## src/rtl/display_scan_ctrl.sv

```systemverilog
// Scan controller for a dual seven-segment display: alternates the two switch digits onto a
// shared decoder. Build with SCAN_BLANK_EN defined to add blanking slots around each anode switch.
module display_scan_ctrl #(
  parameter int unsigned REFRESH_DIV  = 20000,
  parameter int unsigned BLANK_CYCLES = 500
) (
  input  logic       clk,
  input  logic       reset,
  input  logic       en,
  input  logic [3:0] sw1_digit,
  input  logic [3:0] sw2_digit,
  output logic       select,
  output logic [3:0] hex_out,
  output logic       blank,
  output logic       slot_tick
);

  localparam int unsigned LEN_MAX = (REFRESH_DIV > BLANK_CYCLES) ? REFRESH_DIV : BLANK_CYCLES;
  localparam int unsigned CNT_W   = (LEN_MAX > 2) ? $clog2(LEN_MAX) : 1;
  localparam logic [CNT_W-1:0] SHOW_LAST = CNT_W'(REFRESH_DIV - 1);

`ifdef SCAN_BLANK_EN
  localparam logic [CNT_W-1:0] BLANK_LAST = CNT_W'(BLANK_CYCLES - 1);

  typedef enum logic [1:0] {BLANK_A, SHOW_1, BLANK_B, SHOW_2} state_t;

  state_t           r_state, w_state_nxt;
  logic [CNT_W-1:0] r_cnt, w_cnt_nxt;
  logic             r_select, w_select_nxt;
  logic [3:0]       r_hex, w_hex_nxt;
  logic             r_blank, w_blank_nxt;
  logic             r_tick, w_tick_nxt;
  logic             w_last;

  always_ff @(posedge clk) begin
    if (!reset) begin
      r_state  <= BLANK_A;
      r_cnt    <= '0;
      r_select <= 1'b1;
      r_hex    <= '0;
      r_blank  <= 1'b1;
      r_tick   <= 1'b0;
    end else begin
      r_state  <= w_state_nxt;
      r_cnt    <= w_cnt_nxt;
      r_select <= w_select_nxt;
      r_hex    <= w_hex_nxt;
      r_blank  <= w_blank_nxt;
      r_tick   <= w_tick_nxt;
    end
  end

  always_comb begin
    w_state_nxt  = r_state;
    w_cnt_nxt    = r_cnt;
    w_select_nxt = r_select;
    w_hex_nxt    = r_hex;
    w_blank_nxt  = r_blank;
    w_tick_nxt   = 1'b0;
    w_last       = (r_state == BLANK_A || r_state == BLANK_B) ? (r_cnt == BLANK_LAST)
                                                              : (r_cnt == SHOW_LAST);
    if (!en) begin
      w_blank_nxt = 1'b1;
    end else begin
      // Re-derived from the state so a resume after a freeze un-blanks a SHOW slot.
      w_blank_nxt = (r_state == BLANK_A || r_state == BLANK_B);
      if (w_last) begin
        w_cnt_nxt = '0;
        unique case (r_state)
          BLANK_A: begin
            w_state_nxt = SHOW_1;
            w_hex_nxt   = sw1_digit;
            w_blank_nxt = 1'b0;
            w_tick_nxt  = 1'b1;
          end
          SHOW_1: begin
            w_state_nxt  = BLANK_B;
            w_select_nxt = 1'b0;
            w_blank_nxt  = 1'b1;
          end
          BLANK_B: begin
            w_state_nxt = SHOW_2;
            w_hex_nxt   = sw2_digit;
            w_blank_nxt = 1'b0;
            w_tick_nxt  = 1'b1;
          end
          SHOW_2: begin
            w_state_nxt  = BLANK_A;
            w_select_nxt = 1'b1;
            w_blank_nxt  = 1'b1;
          end
          default: w_state_nxt = BLANK_A;
        endcase
      end else begin
        w_cnt_nxt = r_cnt + 1'b1;
      end
    end
  end

  assign blank = r_blank;
`else
  typedef enum logic {SHOW_1, SHOW_2} state_t;

  state_t           r_state, w_state_nxt;
  logic [CNT_W-1:0] r_cnt, w_cnt_nxt;
  logic             r_select, w_select_nxt;
  logic [3:0]       r_hex, w_hex_nxt;
  logic             r_tick, w_tick_nxt;

  // Reset parks on the last SHOW_2 count so the first enabled edge enters SHOW_1.
  always_ff @(posedge clk) begin
    if (!reset) begin
      r_state  <= SHOW_2;
      r_cnt    <= SHOW_LAST;
      r_select <= 1'b0;
      r_hex    <= '0;
      r_tick   <= 1'b0;
    end else begin
      r_state  <= w_state_nxt;
      r_cnt    <= w_cnt_nxt;
      r_select <= w_select_nxt;
      r_hex    <= w_hex_nxt;
      r_tick   <= w_tick_nxt;
    end
  end

  always_comb begin
    w_state_nxt  = r_state;
    w_cnt_nxt    = r_cnt;
    w_select_nxt = r_select;
    w_hex_nxt    = r_hex;
    w_tick_nxt   = 1'b0;
    if (en) begin
      if (r_cnt == SHOW_LAST) begin
        w_cnt_nxt  = '0;
        w_tick_nxt = 1'b1;
        unique case (r_state)
          SHOW_1: begin
            w_state_nxt  = SHOW_2;
            w_select_nxt = 1'b0;
            w_hex_nxt    = sw2_digit;
          end
          SHOW_2: begin
            w_state_nxt  = SHOW_1;
            w_select_nxt = 1'b1;
            w_hex_nxt    = sw1_digit;
          end
          default: w_state_nxt = SHOW_1;
        endcase
      end else begin
        w_cnt_nxt = r_cnt + 1'b1;
      end
    end
  end

  assign blank = 1'b0;
`endif

  assign select    = r_select;
  assign hex_out   = r_hex;
  assign slot_tick = r_tick;

endmodule

```

## config.mk

```make
export PLATFORM = asap7
export DESIGN_NAME = display_scan_ctrl
export DESIGN_NICKNAME = d
export VERILOG_FILES = /design/src/rtl/display_scan_ctrl.sv
export SDC_FILE = /design/constraint.sdc
export NUM_CORES = 1
export LEC_CHECK = 0
export ABC_AREA = 1
export ABC_CLOCK_PERIOD_IN_PS = 220
export BUFFER_PORTS_ARGS = -buffer_cell BUFx2_ASAP7_75t_R
export CAP_MARGIN = 20
export CORE_UTILIZATION = 30
export CORNER = TC
export CTS_CLUSTER_SIZE = 16
export DETAILED_ROUTE_END_ITERATION = 10
export GPL_ROUTABILITY_DRIVEN = 0
export GPL_TIMING_DRIVEN = 0
export PLACE_DENSITY = 0.61
export REMOVE_ABC_BUFFERS = 1
export SLEW_MARGIN = 40
export SYNTH_ARGS = -nofsm -noshare
export SYNTH_HDL_FRONTEND = slang
export SYNTH_SLANG_ARGS = --single-unit
```

## constraint.sdc

```tcl
# times in ps, capacitances in fF
create_clock -name clk -period 220 [get_ports clk]
set_input_delay 44 -clock clk [delete_from_list [all_inputs] [get_ports clk]]
set_output_delay 44 -clock clk [all_outputs]
set_load 5 [all_outputs]
```

[Yosys cells after proc, flatten, opt, wreduce, memory -nomap -nowiden]
Cells that the tools add are included.
Operators by class
  equality and inequality tests: 1
  shift-type cells: 0
  $lt $le $gt $ge: 0
  multiplexer cells: 5
  div/mod/pow operators: 0
  add/sub/neg operators: 1
  bitwise operators: 1
  multipliers: 0
  reductions and logical operators: 2
Operators with widths (count)
  15-bit by 1-bit adder with 15-bit output (second input constant): 1
  15-bit == test (second input constant): 1
  15-bit 2-to-1 mux: 1
  4-bit case mux with 2 select lines: 1
  1-bit case mux with 2 select lines: 2
  2-bit AND reduction: 2
  1-bit 2-to-1 mux: 1
  1-bit inverter: 1
Storage, ports and cells
  bits in latches: 0
  memories kept: 0
  input port bits: 11
  register bits: 22
  memory bits (read-only): 0
  RAM bits: 0
  output and inout bits: 7

[Longest topological paths before layout]
Gate-level depths: netlist of run 1.
  depth after elaboration: 2
  depth in mapped cells: 8
  depth with buffers taken out: 8

[Worst setup path before layout of run 1]
Ideal clock, no wire load.
  path kind: flip-flop to flip-flop
  from: register r_cnt[6]
  to: register r_cnt[11]
  clock period less this slack: 223.2 ps
  stages on the path, launching flop included: 8
  path slack: -3.2 ps
  data required time: 199.0 ps
  arrival: 202.2 ps
  cell sequence: DFFHQNx1 NAND2x1 NOR2x1 INVx2 NOR2x2 NAND2x2 OAI21x1 OAI21x1
Between the ends
  longest elaborated chain between the ends: 2
  elaborated cells between the ends (all ways): 3
  classes of those cells: 1 x add/sub; 1 x eq/ne; 1 x mux
RTL lines
  start: declaration: RTL line 105  | logic [CNT_W-1:0] r_cnt, w_cnt_nxt;
  start signal: assignment: RTL line 120  | r_cnt <= w_cnt_nxt;
  15-bit by 1-bit adder with 15-bit output / 15-bit == test (equally long branches): RTL line 151, 134
  15-bit 2-to-1 mux (*): RTL line 134  | if (r_cnt == SHOW_LAST) begin
Mark *: on every way between the ends. The rest lies on a longest branch, timed or not.
A chain may end at the register's enable or synchronous reset.

[Worst setup path after layout of run 1]
  from: register r_cnt[0]
  to: register r_cnt[11]
The elaborated chain is that of the path after synthesis.

==> results of run 1 <==
==> through the flow <==
step	cells	setup slack (ps)	TNS [ps]
6_report	277	-3.42	-9.71
5_1_grt	277	-13.3	-112
4_1_cts	271	-6.97	-29.0
3_5_place_dp	252	-24.2	-225
3_3_place_gp	252	-22.6	-209
2_1_floorplan	174	-3.10	-9.81
==> placed cells by master (no fill, tap or decap) <==
cell	count
AO21x1	9
DFFHQNx1	20
BUFx4f	1
BUFx3	18
INVx2	5
OR3x1	1
AND2x2	13
AOI21x1	7
AND2x4	1
OR2x4	1
AO22x1	1
AND3x1	4
INVx1	24
TIELOx1	1
NAND2x2	6
XOR2x1	1
INVx4	1
NAND2x1	21
NAND3x2	1
NOR2x2	10
NOR3x1	5
DFFHQNx2	2
NOR2x1	13
NAND3x1	13
BUFx6f	2
XOR2x2	1
NOR3x2	1
BUFx2	19
OA21x2	3
OAI21x1	10
==> state kept, by name, summed over array words and instances (netlist names) <==
signal	flops
r_state	1
hex_out	4
select	1
r_cnt	15
slot_tick	1
==> worst reg2reg max path: stages, from the launching register on <==
cell and delay (ps):
DFFHQNx1 69, NOR2x2 29, NAND2x2 25, NOR3x2 23, NAND2x2 32, OAI21x1 18
OAI21x1 14
==> area by class of cell <==
cell class	count	area [sq um]
Multi-Input combinational cell	122	14.2
Clock buffer	4	0.335
Sequential cell	22	6.44
Inverter	30	1.43
Timing Repair Buffer	36	3.03
Tap cell	62	1.81
Tie cell	1	0.0437
Fill cell	359	43.7
==> per-layer routing <==
metal / vias to the layer above / global-route usage (%)
M1: 625 / -
M6: 0 / 0
M3: 46 / 8.35
M4: 19 / 0.949
M5: 0 / 2.17
M2: 797 / 9.91
M7: - / 0
==> where the power goes <==
group | leakage, uW | total (uW) | internal (uW) | switching (uW)
clock | 0.000341 | 60.5 | 22.4 | 38.2
sequential | 0.00494 | 147 | 136 | 10.7
combinational | 0.0188 | 157 | 63.2 | 93.8
==> worst max-delay path by stage <==
| stage | startpoint | end | depth (start not counted) |
|---|---|---|---|
| after floorplan | r_cnt[6]$_SDFFE_PN0P_ | r_state$_SDFFE_PN1P_ | 7 |
| after global placement | en | r_cnt[11]$_SDFFE_PN1P_ | 6 |
| after detailed placement | en | r_cnt[11]$_SDFFE_PN1P_ | 6 |
| after CTS | r_cnt[0]$_SDFFE_PN1P_ | r_cnt[11]$_SDFFE_PN1P_ | 6 |
| after global routing | r_cnt[0]$_SDFFE_PN1P_ | r_cnt[11]$_SDFFE_PN1P_ | 6 |
| final | r_cnt[0]$_SDFFE_PN1P_ | r_cnt[11]$_SDFFE_PN1P_ | 6 |
==> what timing repair did <==
| item | in CTS | in global routing |
|---|---|---|
| setup endpoints to repair | 13 | 15 |
| cloned | 1 | 0 |
| resized for setup | 7 | 2 |
| pin swaps | 10 | 7 |
| setup buffers | 14 | 6 |
==> cells in the mapped netlist, drive strengths merged <==
cell | instances | area [sq um]
AND2 | 14 | 1.28
AND3 | 4 | 0.350
AO21 | 9 | 0.787
AO22 | 1 | 0.131
AOI21 | 7 | 0.816
BUF | 4 | 0.365
DFFHQN | 22 | 6.42
INV | 30 | 1.41
NAND2 | 26 | 2.51
NAND3 | 14 | 2.25
NOR2 | 23 | 2.42
NOR3 | 6 | 1.09
OA21 | 3 | 0.306
OAI21 | 10 | 1.17
OR2 | 1 | 0.117
OR3 | 1 | 0.0875
TIELO | 1 | 0.0437
XOR2 | 2 | 0.335
==> logic make-up (layout without fill, tap and decap cells) <==
group	Yosys count	after routing	share of synthesized area, %
AND/OR/NAND/NOR	89	90	46.2
buffers and inverters	34	70	8.13
AO/OA/AOI/OAI	30	30	14.7
flip-flops	22	22	29.3
XOR/XNOR	2	2	1.53
other	1	1	0.200
==> metrics.cfg, run 1 <==
[die]
ios=18
initial_utilization_pct=30.8
rows=31
die_w_microns=10.5
die-area_sq_um=111
fp.coreArea_sq_um=71.0
die_h_microns=10.5

[drt]
drt_iter0_markers=15
wl_m3_microns=171
drcViolationCount=0
drt-total-wl_microns=364
wl_m4_microns=17
num_vias=1487
avgRoutedWirePerCell_microns=1.31
antenna_left=0
via_per_inst=5.37
top_layer_used=M5
dr.pass1.iters=2
drt-m2-wl_microns=155

[sta]
slew_headroom_pct=62.2
slew_viol_final=0
period_share_pct=102
fin_skew_ps=4.48
layout_min_cycle_time_ps=223
finalSetupViolations=5
hold_ws_ps=22.6
max_freq_ghz=4.48
hold_viol=0
worst_pin_slew_ps=121
setup_ws_ps=-3.42
rsz0062_at_grt=true

[placed_design]
portBuffers=16
dp_hpwl_microns=263
place_area_sq_um=24.5

[power]
leakage_uw=0.0240
peakVddDrop_v=0.00328
pwr_density_cell_nw_per_um2=13400
power_uw=365

[global_routing]
grt.total_usage_pct=4.38
grt_pass1_wl_microns=629
first_global_vias=1465
grt_max_degree=13
grt_overflow=0

[finish]
fin_util_pct=38.4
n_antenna_cell=0
synthToLayoutAreaGrowth_pct=24.5
final_layout_size_suffix_gt1_share_pct=39.5
fin_nets=227
design_area_sq_um=27.3

[worst_setup_path]
end_kind=flip-flop
r2r_start=r_cnt[0]$_SDFFE_PN1P_
slowest_stage=DFFHQNx1
path_class=flip-flop to flip-flop
r2r_slack_ps=-3
crit_family=simple AND/OR/NAND/NOR gates
worstPathArrival_ps=259
reg2reg_depth=6
crit_buf_inv=0
cp-start-kind=flip-flop
critPathMaxStageDelay_ps=69
critPathRequiredTime_ps=256
crit_chain=NOR2x2 -> NAND2x2 -> NOR3x2 -> NAND2x2 -> OAI21x1 -> OAI21x1
regToRegEndpoint=r_cnt[11]$_SDFFE_PN1P_
cp_max_fo=6

[min_path]
hold_path_class=primary input to flip-flop
whs_path_depth=2
hold_end=r_cnt[14]$_SDFFE_PN1P_
hold_start=reset

[job]
maxCapViolCount=0

[cts]
worstSkewPairLatency_ps=50
htreeDepth=1
cts-root-buf=BUFx2
cts-buffers-inserted=3
cts.clk_slew.worst_paths_ps=40
cts_num_sinks=22
cts_tree=built
cts_buffer_depth=2
ctsHoldBuffers=0

[yosys]
synth_cell_types=26
yosysWarnings=1
avgSynthCellArea_sq_um=0.123
ys_ff_latch=22
yosysSeqAreaShare_pct=29.3
syn-cell-area_sq_um=21.9
synthCells=178

[outcome]
status=finished with violations
failed_checks=setup timing

Note: power is estimated with default switching activity, not from simulation.
==> inputs of run 2 (changes only) <==
Settings changed: CORE_UTILIZATION 30 to 53, PLACE_DENSITY 0.61 to 0.89.
==> run 2 against run 1 <==
  * The flow still finishes with violations (setup timing)
  * Die area is 36% lower
  * Setup slack worse by 5.4 ps
  * Count of clock-buffer cells in the layout stayed put
  * Critical path type unchanged
  * Largest cell class unchanged
==> metrics.cfg, run 2 (synthesized netlist as in run 1, its figures left out) <==
[worst_setup_path]
path_class=flip-flop to flip-flop
end_kind=flip-flop
cp_max_fo=6
cp-start-kind=flip-flop
worstPathArrival_ps=265
reg2reg_depth=6
critPathRequiredTime_ps=256

[finish]
multi_input_area_sq_um=14.3
register_area_sq_um=6.44
fillCellCount=201
largest_register_ff_count=15
final_common_cell=INVx1
synthToLayoutAreaGrowth_pct=19.9
fin_nets=221
final_layout_size_suffix_gt1_share_pct=38.3
instances_no_fill=255
design_area_sq_um=26.2
regMostFlops=r_cnt
n_antenna_cell=0
mostFrequentLayoutCells=INVx1, NAND2x1, DFFHQNx1, BUFx2, BUFx3

[placed_design]
dp_hpwl_microns=258
portBuffers=16
place_area_sq_um=24.0
place_inst=236

[sta]
worst_pin_slew_ps=115
max_freq_ghz=4.37
setup_ws_ps=-8.83
setup_tns_ps=-64.3
hold_viol=0
rsz0062_at_grt=true
period_share_pct=104
slew_viol_final=0
fin_skew_ps=4.27
slew_headroom_pct=64.1
finalSetupViolations=13
layout_min_cycle_time_ps=229

[global_routing]
first_global_vias=1431
grt_max_degree=13
grt.total_usage_pct=6.86
grt_overflow=0
grt_pass1_wl_microns=596

[die]
ios=18
rows=23
fp.coreArea_sq_um=39.6
initial_utilization_pct=55.3
die-area_sq_um=71.0
die_w_microns=8.43
die_h_microns=8.43

[cts]
cts_tree=built
cts-buffers-inserted=3
cts_num_sinks=22
cts-root-buf=BUFx2
htreeDepth=1
cts_buffer_depth=2
worstSkewPairLatency_ps=50
ctsHoldBuffers=0
cts.clk_slew.worst_paths_ps=40

[drt]
drt-total-wl_microns=358
dr.pass1.iters=3
antenna_left=0
num_vias=1453
drt_iter0_markers=15
drcViolationCount=0
avgRoutedWirePerCell_microns=1.40
via_per_inst=5.70

[power]
peakVddDrop_v=0.00387
leakage_uw=0.0228
pwr_density_cell_nw_per_um2=13700

[outcome]
failed_checks=setup timing
status=finished with violations

[min_path]
hold_path_class=primary input to flip-flop
whs_path_depth=2

[job]
maxCapViolCount=0

## run 2: repair_timing
action                                  in CTS  in global routing
resized for setup                            4                  6
endpoints found under the hold margin        0                  0
pin swaps                                   14                  1
endpoints found under the setup margin      13                 15
setup buffers                               10                  4
gates cloned                                 1                  0
## run 2: per-stage QoR
stage	setup WS (ps)	hold slack, ps	util (%)	power (uW)
after CTS	-7.75	23.7	64.7	352
after floorplan	-3.10	38.3	-	266
after detailed placement	-21.0	67.3	60.7	285
after global routing	-16.9	20.9	66.3	371
after global placement	-18.4	68.2	60.7	284
final	-8.83	22.4	66.3	360
## run 2: worst max-delay path, stage by stage (launching register included)
cell and delay (ps):
DFFHQNx1 70, NOR2x2 33, NAND2x2 25, NOR3x2 24, NAND2x2 30, OAI21x1 17
OAI21x1 13
## run 2: layer usage
layer	wire [microns]	vias to the layer above	track usage, %
M4	23	20	1.80
M7	0	-	0
M3	188	56	14.2
M2	126	764	13.8
M5	20	0	3.78
M6	0	0	0
M1	-	613	-
## run 2: power by group
| part | internal [uW] | switching [uW] |
|---|---|---|
| clock network | 22.4 | 38.7 |
| registers | 136 | 11.5 |
| logic | 57.9 | 92.7 |
## run 2: area by class of cell
class / instances / share of cell area [%]
inverter: 30 / 5.39
sequential: 22 / 24.6
multi-input combinational: 122 / 54.4
clock buffer: 4 / 1.28
tap: 46 / 5.11
tie: 1 / 0.167
timing repair buffer: 30 / 9.11
## run 2: path summary, 6_finish.rpt
check                             to                     from  slack [ps]
min            r_cnt[4]$_SDFFE_PN1P_                    reset          22
max reg2reg   r_cnt[11]$_SDFFE_PN1P_    r_cnt[0]$_SDFFE_PN1P_          -9
max           r_cnt[11]$_SDFFE_PN1P_    r_cnt[0]$_SDFFE_PN1P_          -9
min reg2reg  hex_out[1]$_SDFFE_PN0P_  hex_out[1]$_SDFFE_PN0P_          66
==> inputs of run 3 (changes only) <==
Settings changed: MAX_ROUTING_LAYER from default to M5.
==> run 3 against run 2 <==
  * The flow still finishes with violations (setup timing)
  * Core utilization did not move
  * Power is 0.18% lower
  * Sequential power hardly changed
  * Critical path depth unchanged
  * Wire length fell by 0.28%
  * Maximum frequency grew 0.31%
  * Sequential share of layout area stayed put
  * Critical path type unchanged
  * Critical endpoint unchanged
  * Largest power group unchanged
==> metrics.cfg, run 3 (synthesized netlist as in run 1, its figures left out) <==
[die]
fp.coreArea_sq_um=39.6
die_w_microns=8.43
initial_utilization_pct=55.3
ios=18
die_h_microns=8.43
rows=23
die-area_sq_um=71.0

[sta]
worst_pin_slew_ps=116
max_freq_ghz=4.38
rsz0062_at_grt=true
finalSetupViolations=13
slew_headroom_pct=63.9
hold_ws_ps=23.4
period_share_pct=104
setup_ws_ps=-8.11
fin_skew_ps=4.04
hold_viol=0
layout_min_cycle_time_ps=228
setup_tns_ps=-60.9
slew_viol_final=0

[finish]
final_common_cell=INVx1
synthToLayoutAreaGrowth_pct=19.9
final_layout_size_suffix_gt1_share_pct=38.3
largest_register_ff_count=15
n_antenna_cell=0
fin_nets=221
regMostFlops=r_cnt
register_area_sq_um=6.44
mostFrequentLayoutCells=INVx1, NAND2x1, DFFHQNx1, BUFx2, BUFx3
fillCellCount=201
multi_input_area_sq_um=14.3

[drt]
via_per_inst=5.71
drt-total-wl_microns=357
antenna_left=0
drt_iter0_markers=14
wl_m4_microns=21
dr.pass1.iters=3
wl_m3_microns=188
num_vias=1455
drcViolationCount=0
drt-m2-wl_microns=127
avgRoutedWirePerCell_microns=1.40

[worst_setup_path]
cp-startpoint=r_cnt[0]$_SDFFE_PN1P_
crit_end=r_cnt[11]$_SDFFE_PN1P_
regToRegEndpoint=r_cnt[11]$_SDFFE_PN1P_
cp-start-kind=flip-flop
end_kind=flip-flop
critPathRequiredTime_ps=256
cp_max_fo=6
worstPathArrival_ps=264
reg2reg_depth=6
r2r_slack_ps=-8
path_class=flip-flop to flip-flop
r2r_start=r_cnt[0]$_SDFFE_PN1P_

[outcome]
status=finished with violations
failed_checks=setup timing

[global_routing]
grt_pass1_wl_microns=599
grt_max_degree=13
grt_overflow=0
first_global_vias=1424
grt.total_usage_pct=8.97

[placed_design]
portBuffers=16
dp_hpwl_microns=258

[cts]
ctsHoldBuffers=0
worstSkewPairLatency_ps=50
cts_tree=built
cts-buffers-inserted=3
htreeDepth=1
cts-root-buf=BUFx2
cts_buffer_depth=2
cts_num_sinks=22
cts.clk_slew.worst_paths_ps=39

[power]
leakage_uw=0.0228
peakVddDrop_v=0.00386
pwr_density_cell_nw_per_um2=13700

[job]
maxCapViolCount=0

[min_path]
hold_path_class=primary input to flip-flop

-- run 3: metrics by stage --
step	setup slack [ps]	util [%]	power [uW]	cells	area (sq um)
3_3_place_gp	-18.5	60.7	284	236	24.0
5_1_grt	-16.9	66.3	371	255	26.2
2_1_floorplan	-3.10	-	266	174	21.5
3_5_place_dp	-21.0	60.7	285	236	24.0
4_1_cts	-7.84	64.7	352	251	25.6
6_report	-8.11	66.3	359	255	26.2
-- run 3: what timing repair did --
| action | in CTS | in global routing |
|---|---|---|
| hold endpoints to repair | 0 | 0 |
| gates cloned | 1 | 0 |
| gates resized for setup | 4 | 6 |
| setup buffers | 10 | 4 |
| setup endpoints to repair | 13 | 15 |
| pin swaps | 14 | 1 |
-- run 3: where the power goes --
part / internal (uW) / total (uW) / switching, uW / leakage, uW
combinational: 57.9 / 151 / 92.7 / 0.0175
clock: 22.4 / 60.5 / 38.1 / 0.000341
sequential: 137 / 148 / 11.5 / 0.00494
total: 217 / 359 / 142 / 0.0228
-- run 3: metal layers --
layer / vias to the layer above / GRT usage, % / share of wire, %
M2: 767 / 13.9 / 36
M1: 613 / - / -
M6: 0 / - / 0
M4: 22 / 1.74 / 5.9
M3: 53 / 14.3 / 53
M5: 0 / 3.65 / 5.3
M7: - / - / 0
-- run 3: final cells by class --
cell class              instances  share of cell area [%]
clock buffers                   4                    1.28
multi-input cells             122                    54.4
repair buffers                 30                    9.11
flip-flops and latches         22                    24.6
inverters                      30                    5.39
well taps                      46                    5.11
tie cells                       1                   0.167
-- run 3: worst max-delay path, stage by stage, from the launching register on --
cell	delay [ps]
DFFHQNx1	70
NOR2x2	33
NAND2x2	25
NOR3x2	24
NAND2x2	30
OAI21x1	17
OAI21x1	13
-- run 3: worst min path at each step --
stage,cells after the start,to,slack (ps),start
floorplan,1,r_cnt[10]$_SDFFE_PN1P_,38,reset
CTS,2,r_cnt[4]$_SDFFE_PN1P_,24,reset
detailed placement,1,r_cnt[12]$_SDFFE_PN0P_,67,r_cnt[12]$_SDFFE_PN0P_
finish,2,r_cnt[4]$_SDFFE_PN1P_,23,reset
global placement,1,r_cnt[12]$_SDFFE_PN0P_,68,r_cnt[12]$_SDFFE_PN0P_
global route,2,r_cnt[4]$_SDFFE_PN1P_,21,reset
